===== src/rtl/gimli_stream_buffer_out.sv =====
// Wide-to-narrow stream serialiser for Gimli state/tag output blocks.
// Little-endian word order; the final word carries the residual byte count.
module gimli_stream_buffer_out #(
    parameter int DIN_WIDTH       = 128,
    parameter int DIN_SIZE_WIDTH  = 4,
    parameter int DOUT_WIDTH      = 32,
    parameter int DOUT_SIZE_WIDTH = 2
) (
    input  logic                       clk,
    input  logic                       rst,
    input  logic [DIN_WIDTH-1:0]       din,
    input  logic [DIN_SIZE_WIDTH:0]    din_size,
    input  logic                       din_last,
    input  logic                       din_valid,
    output logic                       din_ready,
    output logic [DOUT_WIDTH-1:0]      dout,
    output logic [DOUT_SIZE_WIDTH:0]   dout_size,
    output logic                       dout_valid,
    input  logic                       dout_ready,
    output logic                       dout_last,
    output logic [DIN_SIZE_WIDTH:0]    size
);

    localparam int BYTES = 2 ** DOUT_SIZE_WIDTH;
    localparam int SW    = DIN_SIZE_WIDTH + 1;
    localparam int OSW   = DOUT_SIZE_WIDTH + 1;

    typedef enum logic {
        EMPTY,
        ACTIVE
    } state_t;

    state_t               state;
    state_t               state_next;
    logic [DIN_WIDTH-1:0] reg_buffer;
    logic [SW-1:0]        reg_size;
    logic                 reg_last;
    logic                 reg_active;
    logic                 fits;
    logic                 final_word;
    logic                 load;
    logic                 accept;

    assign reg_active = (state == ACTIVE);
    assign fits       = (reg_size <= SW'(BYTES));
    assign final_word = reg_active & fits;
    assign din_ready  = ~reg_active | (final_word & dout_ready);
    assign load       = din_valid & din_ready;
    assign accept     = reg_active & dout_ready;

    assign dout       = reg_buffer[DOUT_WIDTH-1:0];
    assign dout_size  = fits ? reg_size[OSW-1:0] : OSW'(BYTES);
    assign dout_valid = reg_active;
    assign dout_last  = reg_last & final_word;
    assign size       = reg_size;

    // An empty non-last block is swallowed without producing a word.
    always_comb begin
        state_next = state;
        if (load) begin
            state_next = ((din_size != '0) || din_last) ? ACTIVE : EMPTY;
        end else if (accept && fits) begin
            state_next = EMPTY;
        end
    end

    always_ff @(posedge clk) begin
        if (rst) begin
            state <= EMPTY;
        end else begin
            state <= state_next;
        end
    end

    always_ff @(posedge clk) begin
        if (rst) begin
            reg_size <= '0;
            reg_last <= 1'b0;
        end else if (load) begin
            reg_buffer <= din;
            reg_size   <= din_size;
            reg_last   <= din_last;
        end else if (accept) begin
            if (fits) begin
                reg_size <= '0;
                reg_last <= 1'b0;
            end else begin
                reg_buffer <= reg_buffer >> DOUT_WIDTH;
                reg_size   <= reg_size - SW'(BYTES);
            end
        end
    end

endmodule


===== config.mk =====
export PLATFORM = asap7
export DESIGN_NAME = gimli_stream_buffer_out
export DESIGN_NICKNAME = d
export VERILOG_FILES = /design/src/rtl/gimli_stream_buffer_out.sv
export SDC_FILE = /design/constraint.sdc
export NUM_CORES = 1
export LEC_CHECK = 0
export BUFFER_PORTS_ARGS = -buffer_cell BUFx2_ASAP7_75t_R
export CORE_MARGIN = 0.75
export CORE_UTILIZATION = 60
export CORNER = WC
export CTS_BUF_LIST = BUFx16f_ASAP7_75t_R
export CTS_CLUSTER_DIAMETER = 20
export DETAILED_ROUTE_END_ITERATION = 7
export GPL_ROUTABILITY_DRIVEN = 0
export PLACE_DENSITY = 0.87
export SYNTH_ARGS = -nofsm -noshare
export SYNTH_HDL_FRONTEND = slang
export SYNTH_SLANG_ARGS = --single-unit

===== constraint.sdc =====
# times in ps, capacitances in fF
create_clock -name clk -period 585 [get_ports clk]
set_input_delay 29.25 -clock clk [delete_from_list [all_inputs] [get_ports clk]]
set_output_delay 29.25 -clock clk [all_outputs]
set_load 2 [all_outputs]

After elaboration in Yosys (flattened, before gate mapping). Index checks and enable logic that the tools add are counted.

Add/sub/neg operators: 1. $lt $le $gt $ge: 1. Equality and inequality tests: 1. Mux-type cells: 13. Bitwise logic cells: 8. Reduce and logical (&&, ||, !) cells: 8.

Operator list (number): 128-bit two-way mux (3); 5-bit two-way mux (3); 1-bit two-way mux (6); 2-bit nonzero test (3); 1-bit AND (5); 5-bit by 3-bit less-or-equal comparator with 1-bit output (second input constant) (1); 5-bit nonzero test (1); 5-bit by 3-bit subtractor with 5-bit output (second input constant) (1); 3-bit two-way mux (1); 3-bit AND reduction (1); 2-bit by 1-bit != test with 1-bit output (second input constant) (1); 1-bit NOT (2); 2-bit AND reduction (1); 1-bit logical AND (1); 1-bit logical OR (1); 1-bit bitwise OR (1).

Register bits: 135. Bits of input ports: 138. Output and inout bits: 43. Word-level logic and storage cells: 36.

Longest topological paths before layout. Gate-level depths: netlist of run 1.

Word-level depth: 7. Depth in mapped cells: 8.

Least setup slack after synthesis of run 1. Ideal clock, no wire load.

Kind: reg-to-reg. From: register reg_size[4] (netlist: size[4]). To: register reg_size[4] (netlist: size[4]). Library setup time: 28.4 ps. Arrival: 360.9 ps. Slack: 195.7 ps. Stages on the path, launching flop included: 7. Period minus slack after synthesis: 389.3 ps. Path through: DFFHQNx1 AND4x2 AO21x1 BUFx3 BUFx4f AND3x1 OA21x2.

Longest elaborated chain between the ends: 6. Elaborated cells on any way between the ends: 10. Classes of those cells: add/sub: 1; order compare: 1; mux: 3; bitwise: 4; reduce/logical: 1.

RTL lines: start, declared (RTL line 36) `logic [SW-1:0] reg_size;`; start signal, assigned (RTL line 81) `reg_size <= din_size;`; start signal, assigned (RTL line 89) `reg_size <= reg_size - SW'(BYTES);`; 5-bit by 3-bit less-or-equal comparator with 1-bit output (RTL line 45) `assign fits = (reg_size <= SW'(BYTES));`; 1-bit AND (RTL line 46) `assign final_word = reg_active & fits;`; 1-bit AND (RTL line 47) `assign din_ready = ~reg_active | (final_word & dout_ready);`; 1-bit bitwise OR (RTL line 47); 1-bit AND (RTL line 48) `assign load = din_valid & din_ready;`; 5-bit two-way mux / 2-bit nonzero test (equally long branches).

Several ways; a longest one is shown, not always the timed one. The select of a mux whose other input is x is not followed. A chain may end at the register's enable or synchronous reset.

Final worst setup path of run 1.
From: register reg_size[4] (netlist: size[4]). To: register reg_buffer[64].

Longest elaborated chain between the ends: 7. Elaborated cells on any way between the ends: 9. Classes of those cells: order compare: 1; eq/ne: 1; mux: 1; bitwise: 4; reduce/logical: 2.

RTL lines: 5-bit by 3-bit less-or-equal comparator with 1-bit output * (RTL line 45); 1-bit AND (RTL line 46); 1-bit AND (RTL line 47); 1-bit bitwise OR (RTL line 47); 1-bit AND (RTL line 48); 2-bit by 1-bit != test with 1-bit output (no line) / 2-bit nonzero test (equally long branches); 3-bit AND reduction (no line); end signal, assigned (RTL line 80) `reg_buffer <= din;`; end signal, assigned (RTL line 88) `reg_buffer <= reg_buffer >> DOUT_WIDTH;`; end, declared (RTL line 35) `logic [DIN_WIDTH-1:0] reg_buffer;`.

Every way passes the cells marked *; elsewhere a longest branch is shown, timed or not.

==> key figures, run 1 <==
Outcome
  – Status: complete, no violations

Timing
  – Slew @ Worst Pin: 281 ps
  – Rel. slew slack: 12.2%
  – Fin. max-slew vios: 0
  – RSZ-0062 raised after global routing: no
  – Fin crit period: 490 ps
  – TNS Setup: 0 ps
  – Fin Clk Skew: 6.21 ps
  – Hold_ws: 6.50 ps
  – Endpoints failing setup: 0
  – Hold Vio Cnt, Final: 0
  – Fmax achieved: 2040 MHz
  – Crit share post-route: 83.7%

Logic synthesis
  – Post-synthesis cell count: 805
  – Main flop type after synthesis: DFFHQNx1
  – Mapped Area: 111 um2
  – Register bit total from synthesis: 135
  – Synth top cells by count: DFFHQNx1, NAND2x1, AO221x1
  – Synth unique cells: 31
  – Post-synth ARST share: 0%
  – Post-synth net total: 943
  – Post-synth top area cell: DFFHQNx1
  – Avg Cell Area, Syn: 0.137 um2
  – Seq/Total Area, Yosys: 35.6%
  – Area share of the largest cell type after synthesis: 35.6%
  – Largest cells by area after synthesis: DFFHQNx1, AO221x1, AOI22x1
  – Count leader, synth: DFFHQNx1
  – YS warnings: 1

Die
  – Initial Utilization: 60.4%
  – Die footprint: 227 um2
  – Die Ht: 15.1 um
  – I/O pin count: 181
  – Total core area: 183 um2
  – Die width: 15.1 um
  – FP Rows: 50

Drt
  – Via count: 8897
  – Post-DR vias/cell: 7.89
  – Starting DRT DRC Count: 458
  – DRC viols: 0
  – DR pass1 iterations: 5
  – Final ANT Viol Nets: 0
  – WL final: 2.45 mm
  – Wire length per cell: 2.17 um

Power and ir drop
  – Pleak: 1400 nW
  – Switch share: 28.3%
  – Comb pwr share: 25.8%
  – Peak supply drop: 2.71 mV
  – Sequential share of power: 41.6%
  – Sw Pwr: 0.255 mW
  – Internal Pwr Total: 0.647 mW
  – Clock share of power: 32.6%
  – Pwr Density: 6800 mW/mm2

Worst hold path
  – Hold WC Path Type: input port to register
  – Hold path depth: 3

Cells and area
  – Share of post-route cells with drive strength above 1: 39.8%
  – Area Overhead vs Synth: 20.2%
  – Final core occ: 72.6%
  – Fillers: 766
  – Seq. cell area: 39.4 um2
  – Multi-input logic area: 55.1 um2
  – Fin nets: 1152
  – Layout Cells excl Fill: 1127
  – Antenna diode count: 0

GRT
  – First-pass GRT wire length: 3.90 mm
  – Vias in the first global route: 8001
  – GRT Resource Usage Total: 12.9%
  – Largest net degree at the start of global routing: 101
  – Total gr overflow: 0

Critical path
  – Critical Path End: reg_buffer[64]$_DFFE_PP_
  – Crit path DAT: 554 ps
  – Crit Path Class: register to register
  – Critical path launch point type: register
  – CP endpoint kind: register
  – Worst r2r path cells: 5
  – Crit-path max FO: 96
  – R2R setup slack: 95 ps
  – Reg2Reg Capture Point: reg_buffer[64]$_DFFE_PP_
  – Worst r2r src: size[4]$_SDFFE_PP0P_
  – Crit. Startpoint: size[4]$_SDFFE_PP0P_
  – CP Data Required Time: 649 ps

Clocking
  – Total CTS buffers: 17
  – Hold Buf Count CTS: 135
  – # Post-CTS Setup Buffers: 0
  – Clk sinks: 135
  – Cts repair resizes: 0
  – Worst-Skew Late Latency: 81 ps
  – H-tree levels: 4
  – TritonCTS clock tree: done
  – Clock Pin Slew Worst Setup and Hold Paths: 16 ps
  – Max Root-Sink Buffers: 2
  – Root buffer cell: BUFx16f

Placed design
  – Port bufs: 180
  – HPWL Detailed: 1.44 mm
  – Cells after DPL: 960

Run
  – Max-cap viol count: 0
-- per-layer routing --
metal	wire length (um)	up-vias	GRT usage, %
M2	864	4488	30.8
M1	-	3409	-
M6	0	0	0
M7	0	-	0
M3	1150	881	25.0
M5	86	2	3.37
M4	339	117	3.51
-- state kept, by name, summed over array words and instances (netlist names) --
register,cells
size,5
reg_buffer,128
reg_last,1
dout_valid,1
-- cell families after synthesis --
kind of cell    Yosys count  synth area share [%]
flops                   135                  35.6
compound gates          244                  31.6
simple gates            210                  18.2
buf+inv                 216                  14.5
-- power by group through the flow --
stage	combinational (mW)	clock, mW	sequential, mW
final	0.233	0.295	0.376
after global routing	0.246	0.304	0.379
after CTS	0.231	0.297	0.374
after detailed placement	0.218	0	0.380
after global placement	0.216	0	0.378
after floorplan	0.203	0	0.371
-- critical path, stage by stage (launching register included) --
cell,delay (ps)
DFFHQNx1,107
NAND2x1,55
OR3x1,54
BUFx5,111
AND4x1,90
AOI22x1,24
-- final cells by class --
cell class              count  area share, %
well taps                 100           2.19
clock buffers              21           5.07
clock inverters            11          0.570
repair buffers            331           18.5
inverters                  75           2.53
flip-flops and latches    135           29.6
multi-input cells         454           41.5
-- per-stage QoR --
step	setup WS, ps	cell area (um2)	total power, mW
global placement	134	116	0.594
CTS	117	133	0.902
finish	95.3	133	0.904
detailed placement	128	116	0.598
global route	89.2	133	0.929
floorplan	196	111	0.574
-- layout by cell type (no fill, tap or decap), types with 2 or more instances in the layout --
cell,netlist,routed
AND2x2,3,3
AND3x1,3,3
AND4x1,96,96
AO21x1,3,2
AO21x2,2,3
AO221x1,97,97
AO22x1,2,2
AO22x2,30,30
AO32x1,3,3
AOI21x1,6,6
AOI22x1,96,96
BUFx16f,0,21
BUFx2,91,319
BUFx3,25,4
BUFx5,0,5
BUFx6f,20,3
DFFHQNx1,135,134
INVx1,74,73
INVx2,0,8
INVx4,1,2
NAND2x1,99,99
OA211x2,2,2
OR3x1,2,2
OR4x1,2,2
-- how the worst min path moves through the flow --
stage / slack (ps) / to / start
floorplan: 21 / dout_valid$_SDFFE_PP0P_ / rst
detailed placement: 61 / size[3]$_SDFFE_PP0P_ / rst
global placement: 61 / size[3]$_SDFFE_PP0P_ / rst
finish: 7 / reg_buffer[97]$_SDFFCE_PN0P_ / din[97]
global route: 3 / reg_buffer[105]$_SDFFCE_PN0P_ / din[105]
CTS: 2 / reg_buffer[117]$_SDFFCE_PN0P_ / din[117]
No activity file was read; power rests on OpenSTA's default activity.
==> run 2: changes to the inputs <==
--- a/config.mk
+++ b/config.mk
@@ -7,13 +7,13 @@
 export LEC_CHECK = 0
 export BUFFER_PORTS_ARGS = -buffer_cell BUFx2_ASAP7_75t_R
 export CORE_MARGIN = 0.75
-export CORE_UTILIZATION = 60
+export CORE_UTILIZATION = 51
 export CORNER = WC
 export CTS_BUF_LIST = BUFx16f_ASAP7_75t_R
 export CTS_CLUSTER_DIAMETER = 20
 export DETAILED_ROUTE_END_ITERATION = 7
 export GPL_ROUTABILITY_DRIVEN = 0
-export PLACE_DENSITY = 0.87
+export PLACE_DENSITY = 0.79
 export SYNTH_ARGS = -nofsm -noshare
 export SYNTH_HDL_FRONTEND = slang
 export SYNTH_SLANG_ARGS = --single-unit
==> constraint.sdc (replaced) <==
# times in ps, capacitances in fF
create_clock -name clk -period 420 [get_ports clk]
set_input_delay 21 -clock clk [delete_from_list [all_inputs] [get_ports clk]]
set_output_delay 21 -clock clk [all_outputs]
set_load 2 [all_outputs]
==> run 2 against run 1 <==
  * Sequential cell count is the same
  * Non-clock buffer count rose by 52
  * Fmax is 19% higher
  * Via count rose by 2.3%
  * Sequential power rose by 40%
  * Clock power rose by 25%
  * Wire length is 5.8% higher
  * Cell area up 3.0%
  * First-iteration DRC count up 32%
  * Count of clock-buffer cells in the layout decreased by 3
  * Final cell count is 5.3% higher
  * Power grew 36%
  * Critical endpoint is now reg_buffer[107]$_SDFFCE_PN0P_
==> key figures, run 2 (synthesis gave the netlist of run 1 again) <==
Clocking
  – Worst-Skew Late Latency: 84 ps (+3 ps)
  – TritonCTS clock tree: done
  – Clock Pin Slew Worst Setup and Hold Paths: 16 ps (about the same)
  – Clk sinks: 135 (unchanged)
  – Root buffer cell: BUFx16f
  – Max Root-Sink Buffers: 2 (unchanged)
  – H-tree levels: 4 (unchanged)
  – Total CTS buffers: 17 (unchanged)

Cells and area
  – Post-route cell area: 137 um2 (+3.0%)
  – Fin nets: 1204 (+4.5%)
  – Antenna diode count: 0 (unchanged)
  – Largest register FFs: 128 (unchanged)
  – Fillers: 1015 (+33%)
  – Seq. cell area: 39.4 um2 (unchanged)
  – Commonest non-fill, non-tap cell in the layout: BUFx2
  – Final core occ: 63.9% (-8.7 points)
  – Area Overhead vs Synth: 23.8%
  – Share of post-route cells with drive strength above 1: 42.4% (+2.6 points)
  – Commonest cells after routing, fill and taps aside: BUFx2, DFFHQNx1, NAND2x1
  – Multi-input logic area: 55.1 um2 (unchanged)
  – Largest reg by FF count: reg_buffer

GRT
  – Vias in the first global route: 8404 (+5.0%)
  – Largest net degree at the start of global routing: 97 (-4.0%)
  – First-pass GRT wire length: 4.07 mm (+4.4%)
  – Total gr overflow: 0 (unchanged)
  – GRT Resource Usage Total: 11.8% (-1.0 points)

Drt
  – WL final: 2.59 mm (+5.8%)
  – Starting DRT DRC Count: 604 (+32%)
  – DR pass1 iterations: 5 (unchanged)
  – Wire length per cell: 2.18 um (+0.46%)
  – Final ANT Viol Nets: 0 (unchanged)
  – Post-DR vias/cell: 7.67 (-2.9%)
  – DRC viols: 0 (unchanged)
  – Via count: 9100 (+2.3%)

Worst hold path
  – Hold WC Path Type: input port to register

Critical path
  – CP peak stage delay: 123 ps (+13 ps)
  – Critical-path top delay cell: DFFHQNx3
  – Critical path launch point type: register
  – Crit Path Class: register to register
  – CP Data Required Time: 479 ps (-170 ps)
  – Worst path buffer plus inverter count: 1 (unchanged)
  – CP Cell Sequence: AND2x2 -> AO21x2 -> NAND3x2 -> BUFx6f -> AO22x2
  – Crit path DAT: 470 ps (-84 ps)
  – CP endpoint kind: register
  – Top delay family on crit path: flip-flops
  – Crit-path max FO: 31 (-68%)

Timing
  – Fin crit period: 411 ps (-78.4 ps)
  – TNS Setup: 0 ps (unchanged)
  – Hold Vio Cnt, Final: 0 (unchanged)
  – Rel. slew slack: 39.1% (+27 points)
  – Crit share post-route: 97.9% (+14 points)
  – Fin Clk Skew: 9.12 ps (+2.91 ps)
  – Endpoints failing setup: 0 (unchanged)
  – Fin. max-slew vios: 0 (unchanged)
  – RSZ-0062 raised after global routing: no
  – Fmax achieved: 2430 MHz (+19%)
  – Slew @ Worst Pin: 195 ps (-85.9 ps)

Die
  – Die footprint: 263 um2 (+16%)
  – Initial Utilization: 51.6% (-8.8 points)
  – Die Ht: 16.2 um (+7.6%)
  – Total core area: 214 um2 (+17%)
  – I/O pin count: 181 (unchanged)
  – FP Rows: 54 (+8.0%)
  – Die width: 16.2 um (+7.6%)

Placed design
  – Placement Cell Area: 118 um2 (+2.0%)
  – Port bufs: 180 (unchanged)
  – HPWL Detailed: 1.74 mm (+21%)

Power and ir drop
  – Peak supply drop: 4.24 mV (+56%)
  – Tot Pwr: 1.23 mW (+36%)
  – Pleak: 1450 nW (+3.9%)
  – Pwr Density: 8990 mW/mm2 (+32%)

Outcome
  – Status: complete, no violations

Run
  – Max-cap viol count: 0 (unchanged)
run 2: cell count changes in the layout (fill, tap and decap cells not counted), sizes merged:
cell,delta
BUF,+49
INV,+3
run 2: through the flow:
step,cells,hold slack [ps],setup slack (ps)
3_3_place_gp,988,52.8,10.4
6_report,1187,2.74,8.66
5_1_grt,1187,1.50,0.306
4_1_cts,1186,0.255,0.259
2_1_floorplan,805,12.3,30.7
3_5_place_dp,988,52.4,8.16
run 2: worst min-delay path, delay by kind of cell:
family	cells	cell delay [ps]
AO/OA/AOI/OAI	2	31
buffers and inverters	2	53
run 2: worst paths after layout:
path / startpoint / to / slack (ps) / depth (start not counted)
worst min register to register: reg_buffer[19]$_DFFE_PP_ / reg_buffer[19]$_DFFE_PP_ / 77 / 1
worst max-delay path: dout_valid$_SDFFE_PP0P_ / reg_buffer[107]$_SDFFCE_PN0P_ / 9 / 5
worst max register to register: dout_valid$_SDFFE_PP0P_ / reg_buffer[107]$_SDFFCE_PN0P_ / 9 / 5
worst min-delay path: din_size[2] / size[2]$_SDFFE_PP0P_ / 3 / 4
run 2: cell type report:
class | instances | share of cell area, %
multi-input cells | 454 | 40.3
flip-flops and latches | 135 | 28.8
repair buffers | 383 | 21.4
clock buffers | 18 | 4.22
inverters | 75 | 2.46
well taps | 108 | 2.30
clock inverters | 14 | 0.618
run 2: metal layers:
layer | global-route usage (%) | wire length, um
M5 | 3.24 | 79
M2 | 26.9 | 897
M6 | 0 | 0
M7 | 0 | 0
M3 | 24.1 | 1290
M4 | 3.25 | 317
run 2: repair_timing:
item | in CTS | in global routing
hold endpoints to repair | 134 | 0
endpoints found under the setup margin | 0 | 74
resized for setup | 0 | 10
setup buffers | 0 | 1
hold buffers | 166 | 0
run 2: power by group:
part,internal (mW),switching (mW),leakage [nW]
logic,0.176,0.158,882
registers,0.459,0.0670,433
clock network,0.236,0.132,138
total,0.871,0.358,1450
==> run 3: changes to the inputs <==
--- a/config.mk
+++ b/config.mk
@@ -9,7 +9,6 @@
 export CORE_MARGIN = 0.75
 export CORE_UTILIZATION = 51
 export CORNER = WC
-export CTS_BUF_LIST = BUFx16f_ASAP7_75t_R
 export CTS_CLUSTER_DIAMETER = 20
 export DETAILED_ROUTE_END_ITERATION = 7
 export GPL_ROUTABILITY_DRIVEN = 0
==> run 3 against run 2 <==
  * Clock skew fell by 1.4 ps
  * Non-clock buffer count rose by 253
  * First-iteration DRC count fell by 11%
  * Global-route usage rose by 0.096 points
==> key figures, run 3 (synthesis gave the netlist of run 1 again) <==
Cells and area
  – Area Overhead vs Synth: 39.4%
  – Largest register FFs: 128 (unchanged)
  – Share of post-route cells with drive strength above 1: 53.6% (+11 points)
  – Final core occ: 71.9% (+8.0 points)
  – Commonest cells after routing, fill and taps aside: BUFx2, DFFHQNx1, NAND2x1
  – Post-route cell area: 154 um2 (+13%)
  – Commonest non-fill, non-tap cell in the layout: BUFx2
  – Largest reg by FF count: reg_buffer
  – Antenna diode count: 0 (unchanged)
  – Fillers: 890 (-12%)
  – Fin nets: 1457 (+21%)

Drt
  – Routed wl M4: 344 um (+8.5%)
  – Post-DR vias/cell: 7.25 (-5.4%)
  – DR pass1 iterations: 6 (+1)
  – Starting DRT DRC Count: 540 (-11%)
  – WL final: 3.02 mm (+17%)
  – Wire length per cell: 2.09 um (-3.9%)
  – M3 wire len: 1.63 mm (+26%)
  – Detailed-routing wirelength on M2: 965 um (+7.6%)
  – Final ANT Viol Nets: 0 (unchanged)
  – DRC viols: 0 (unchanged)
  – Via count: 10400 (+15%)

Outcome
  – Status: complete, no violations

Timing
  – Fin. max-slew vios: 0 (unchanged)
  – Hold Vio Cnt, Final: 0 (unchanged)
  – Crit share post-route: 97.9% (about the same)
  – Fmax achieved: 2430 MHz (about the same)
  – Fin crit period: 411 ps (-0.0805 ps)
  – Rel. slew slack: 36.4% (-2.7 points)
  – Endpoints failing setup: 0 (unchanged)
  – Hold_ws: 6.32 ps (+3.58 ps)
  – Slew @ Worst Pin: 204 ps (+8.74 ps)
  – Fin Clk Skew: 7.77 ps (-1.36 ps)

Die
  – Initial Utilization: 51.6% (unchanged)
  – Die footprint: 263 um2 (unchanged)
  – Die width: 16.2 um (unchanged)
  – I/O pin count: 181 (unchanged)
  – Total core area: 214 um2 (unchanged)
  – FP Rows: 54 (unchanged)
  – Die Ht: 16.2 um (unchanged)

GRT
  – GRT Resource Usage Total: 11.9% (+0.096 points)
  – First-pass GRT wire length: 4.11 mm (+1.1%)
  – Largest net degree at the start of global routing: 97 (unchanged)
  – Vias in the first global route: 8594 (+2.3%)
  – Total gr overflow: 0 (unchanged)

Critical path
  – Crit-path max FO: 14 (-55%)
  – Crit. Startpoint: dout_valid$_SDFFE_PP0P_
  – CP Data Required Time: 521 ps (+42 ps)
  – R2R setup slack: 9 ps (about the same)
  – Critical path launch point type: register
  – CP endpoint kind: register
  – Worst r2r src: dout_valid$_SDFFE_PP0P_
  – Crit path DAT: 513 ps (+42 ps)
  – Crit Path Class: register to register
  – Reg2Reg Capture Point: reg_buffer[102]$_SDFFCE_PN0P_
  – Worst r2r path cells: 6 (+1)

Worst hold path
  – Hold WC Path Type: input port to register
  – Hold path depth: 5 (+1)
  – Hold Path End: reg_buffer[124]$_SDFFCE_PN0P_
  – Hold path start: din[124]

Clocking
  – H-tree levels: 4 (unchanged)
  – Root buffer cell: BUFx4
  – Max Root-Sink Buffers: 2 (unchanged)
  – Clk sinks: 135 (unchanged)
  – TritonCTS clock tree: done
  – Worst-Skew Late Latency: 124 ps (+40 ps)
  – Total CTS buffers: 17 (unchanged)
  – Clock Pin Slew Worst Setup and Hold Paths: 23 ps (+7 ps)

Power and ir drop
  – Tot Pwr: 1.21 mW (-1.4%)
  – Pleak: 1670 nW (+15%)
  – Pwr Density: 7880 mW/mm2 (-12%)
  – Peak supply drop: 3.96 mV (-6.5%)

Placed design
  – Port bufs: 180 (unchanged)
  – HPWL Detailed: 1.74 mm (unchanged)
  – Placement Cell Area: 118 um2 (unchanged)

Run
  – Max-cap viol count: 0 (unchanged)
-- run 3: power by group --
group	internal (mW)	switching (mW)
clock network	0.188	0.117
logic	0.208	0.174
registers	0.457	0.0686
total	0.852	0.360
-- run 3: cell type report --
class,count,area [um2],area share [%]
flip-flops and latches,135,39.4,25.6
well taps,108,3.15,2.04
repair buffers,636,47.8,31.0
inverters,75,3.37,2.19
clock buffers,27,4.90,3.18
multi-input cells,454,55.1,35.8
clock inverters,5,0.365,0.237
-- run 3: through the flow --
step / setup slack [ps] / instances / setup TNS, ps
floorplan: 30.7 / 805 / 0
global placement: 10.4 / 988 / 0
detailed placement: 8.16 / 988 / 0
CTS: 1.58 / 1226 / 0
global route: -1.99 / 1440 / -3.78
finish: 8.74 / 1440 / 0
-- run 3: layer usage --
metal / GRT usage, % / vias to the layer above / part of all wire, %
M2: 27.5 / 5373 / 32
M3: 24.2 / 931 / 54
M4: 3.16 / 124 / 11
M7: 0 / - / 0
M1: - / 4019 / -
M5: 3.09 / 0 / 2.6
M6: 0 / 0 / 0
-- run 3: worst max-delay path, cell delays in order, from the launching register on --
cell      delay, ps
DFFHQNx3        126
AND2x2           51
AO21x2           52
NAND3x2          40
BUFx6f           44
AO22x1           42
BUFx2            30
-- run 3: worst max-delay path by stage --
| stage | to | slack (ps) | cells past startpoint |
|---|---|---|---|
| 6_report | reg_buffer[102]$_SDFFCE_PN0P_ | 9 | 6 |
| 4_1_cts | reg_buffer[23]$_DFFE_PP_ | 2 | 5 |
| 3_5_place_dp | size[4]$_SDFFE_PP0P_ | 8 | 5 |
| 3_3_place_gp | size[4]$_SDFFE_PP0P_ | 10 | 5 |
| 5_1_grt | size[3]$_SDFFE_PP0P_ | -2 | 7 |
| 2_1_floorplan | size[4]$_SDFFE_PP0P_ | 31 | 6 |
-- run 3: repair_timing --
action / CTS / global route
setup endpoints to repair: 0 / 73
gates resized for setup: 0 / 11
setup buffers: 0 / 5
hold buffers: 206 / 209
hold endpoints to repair: 135 / 84
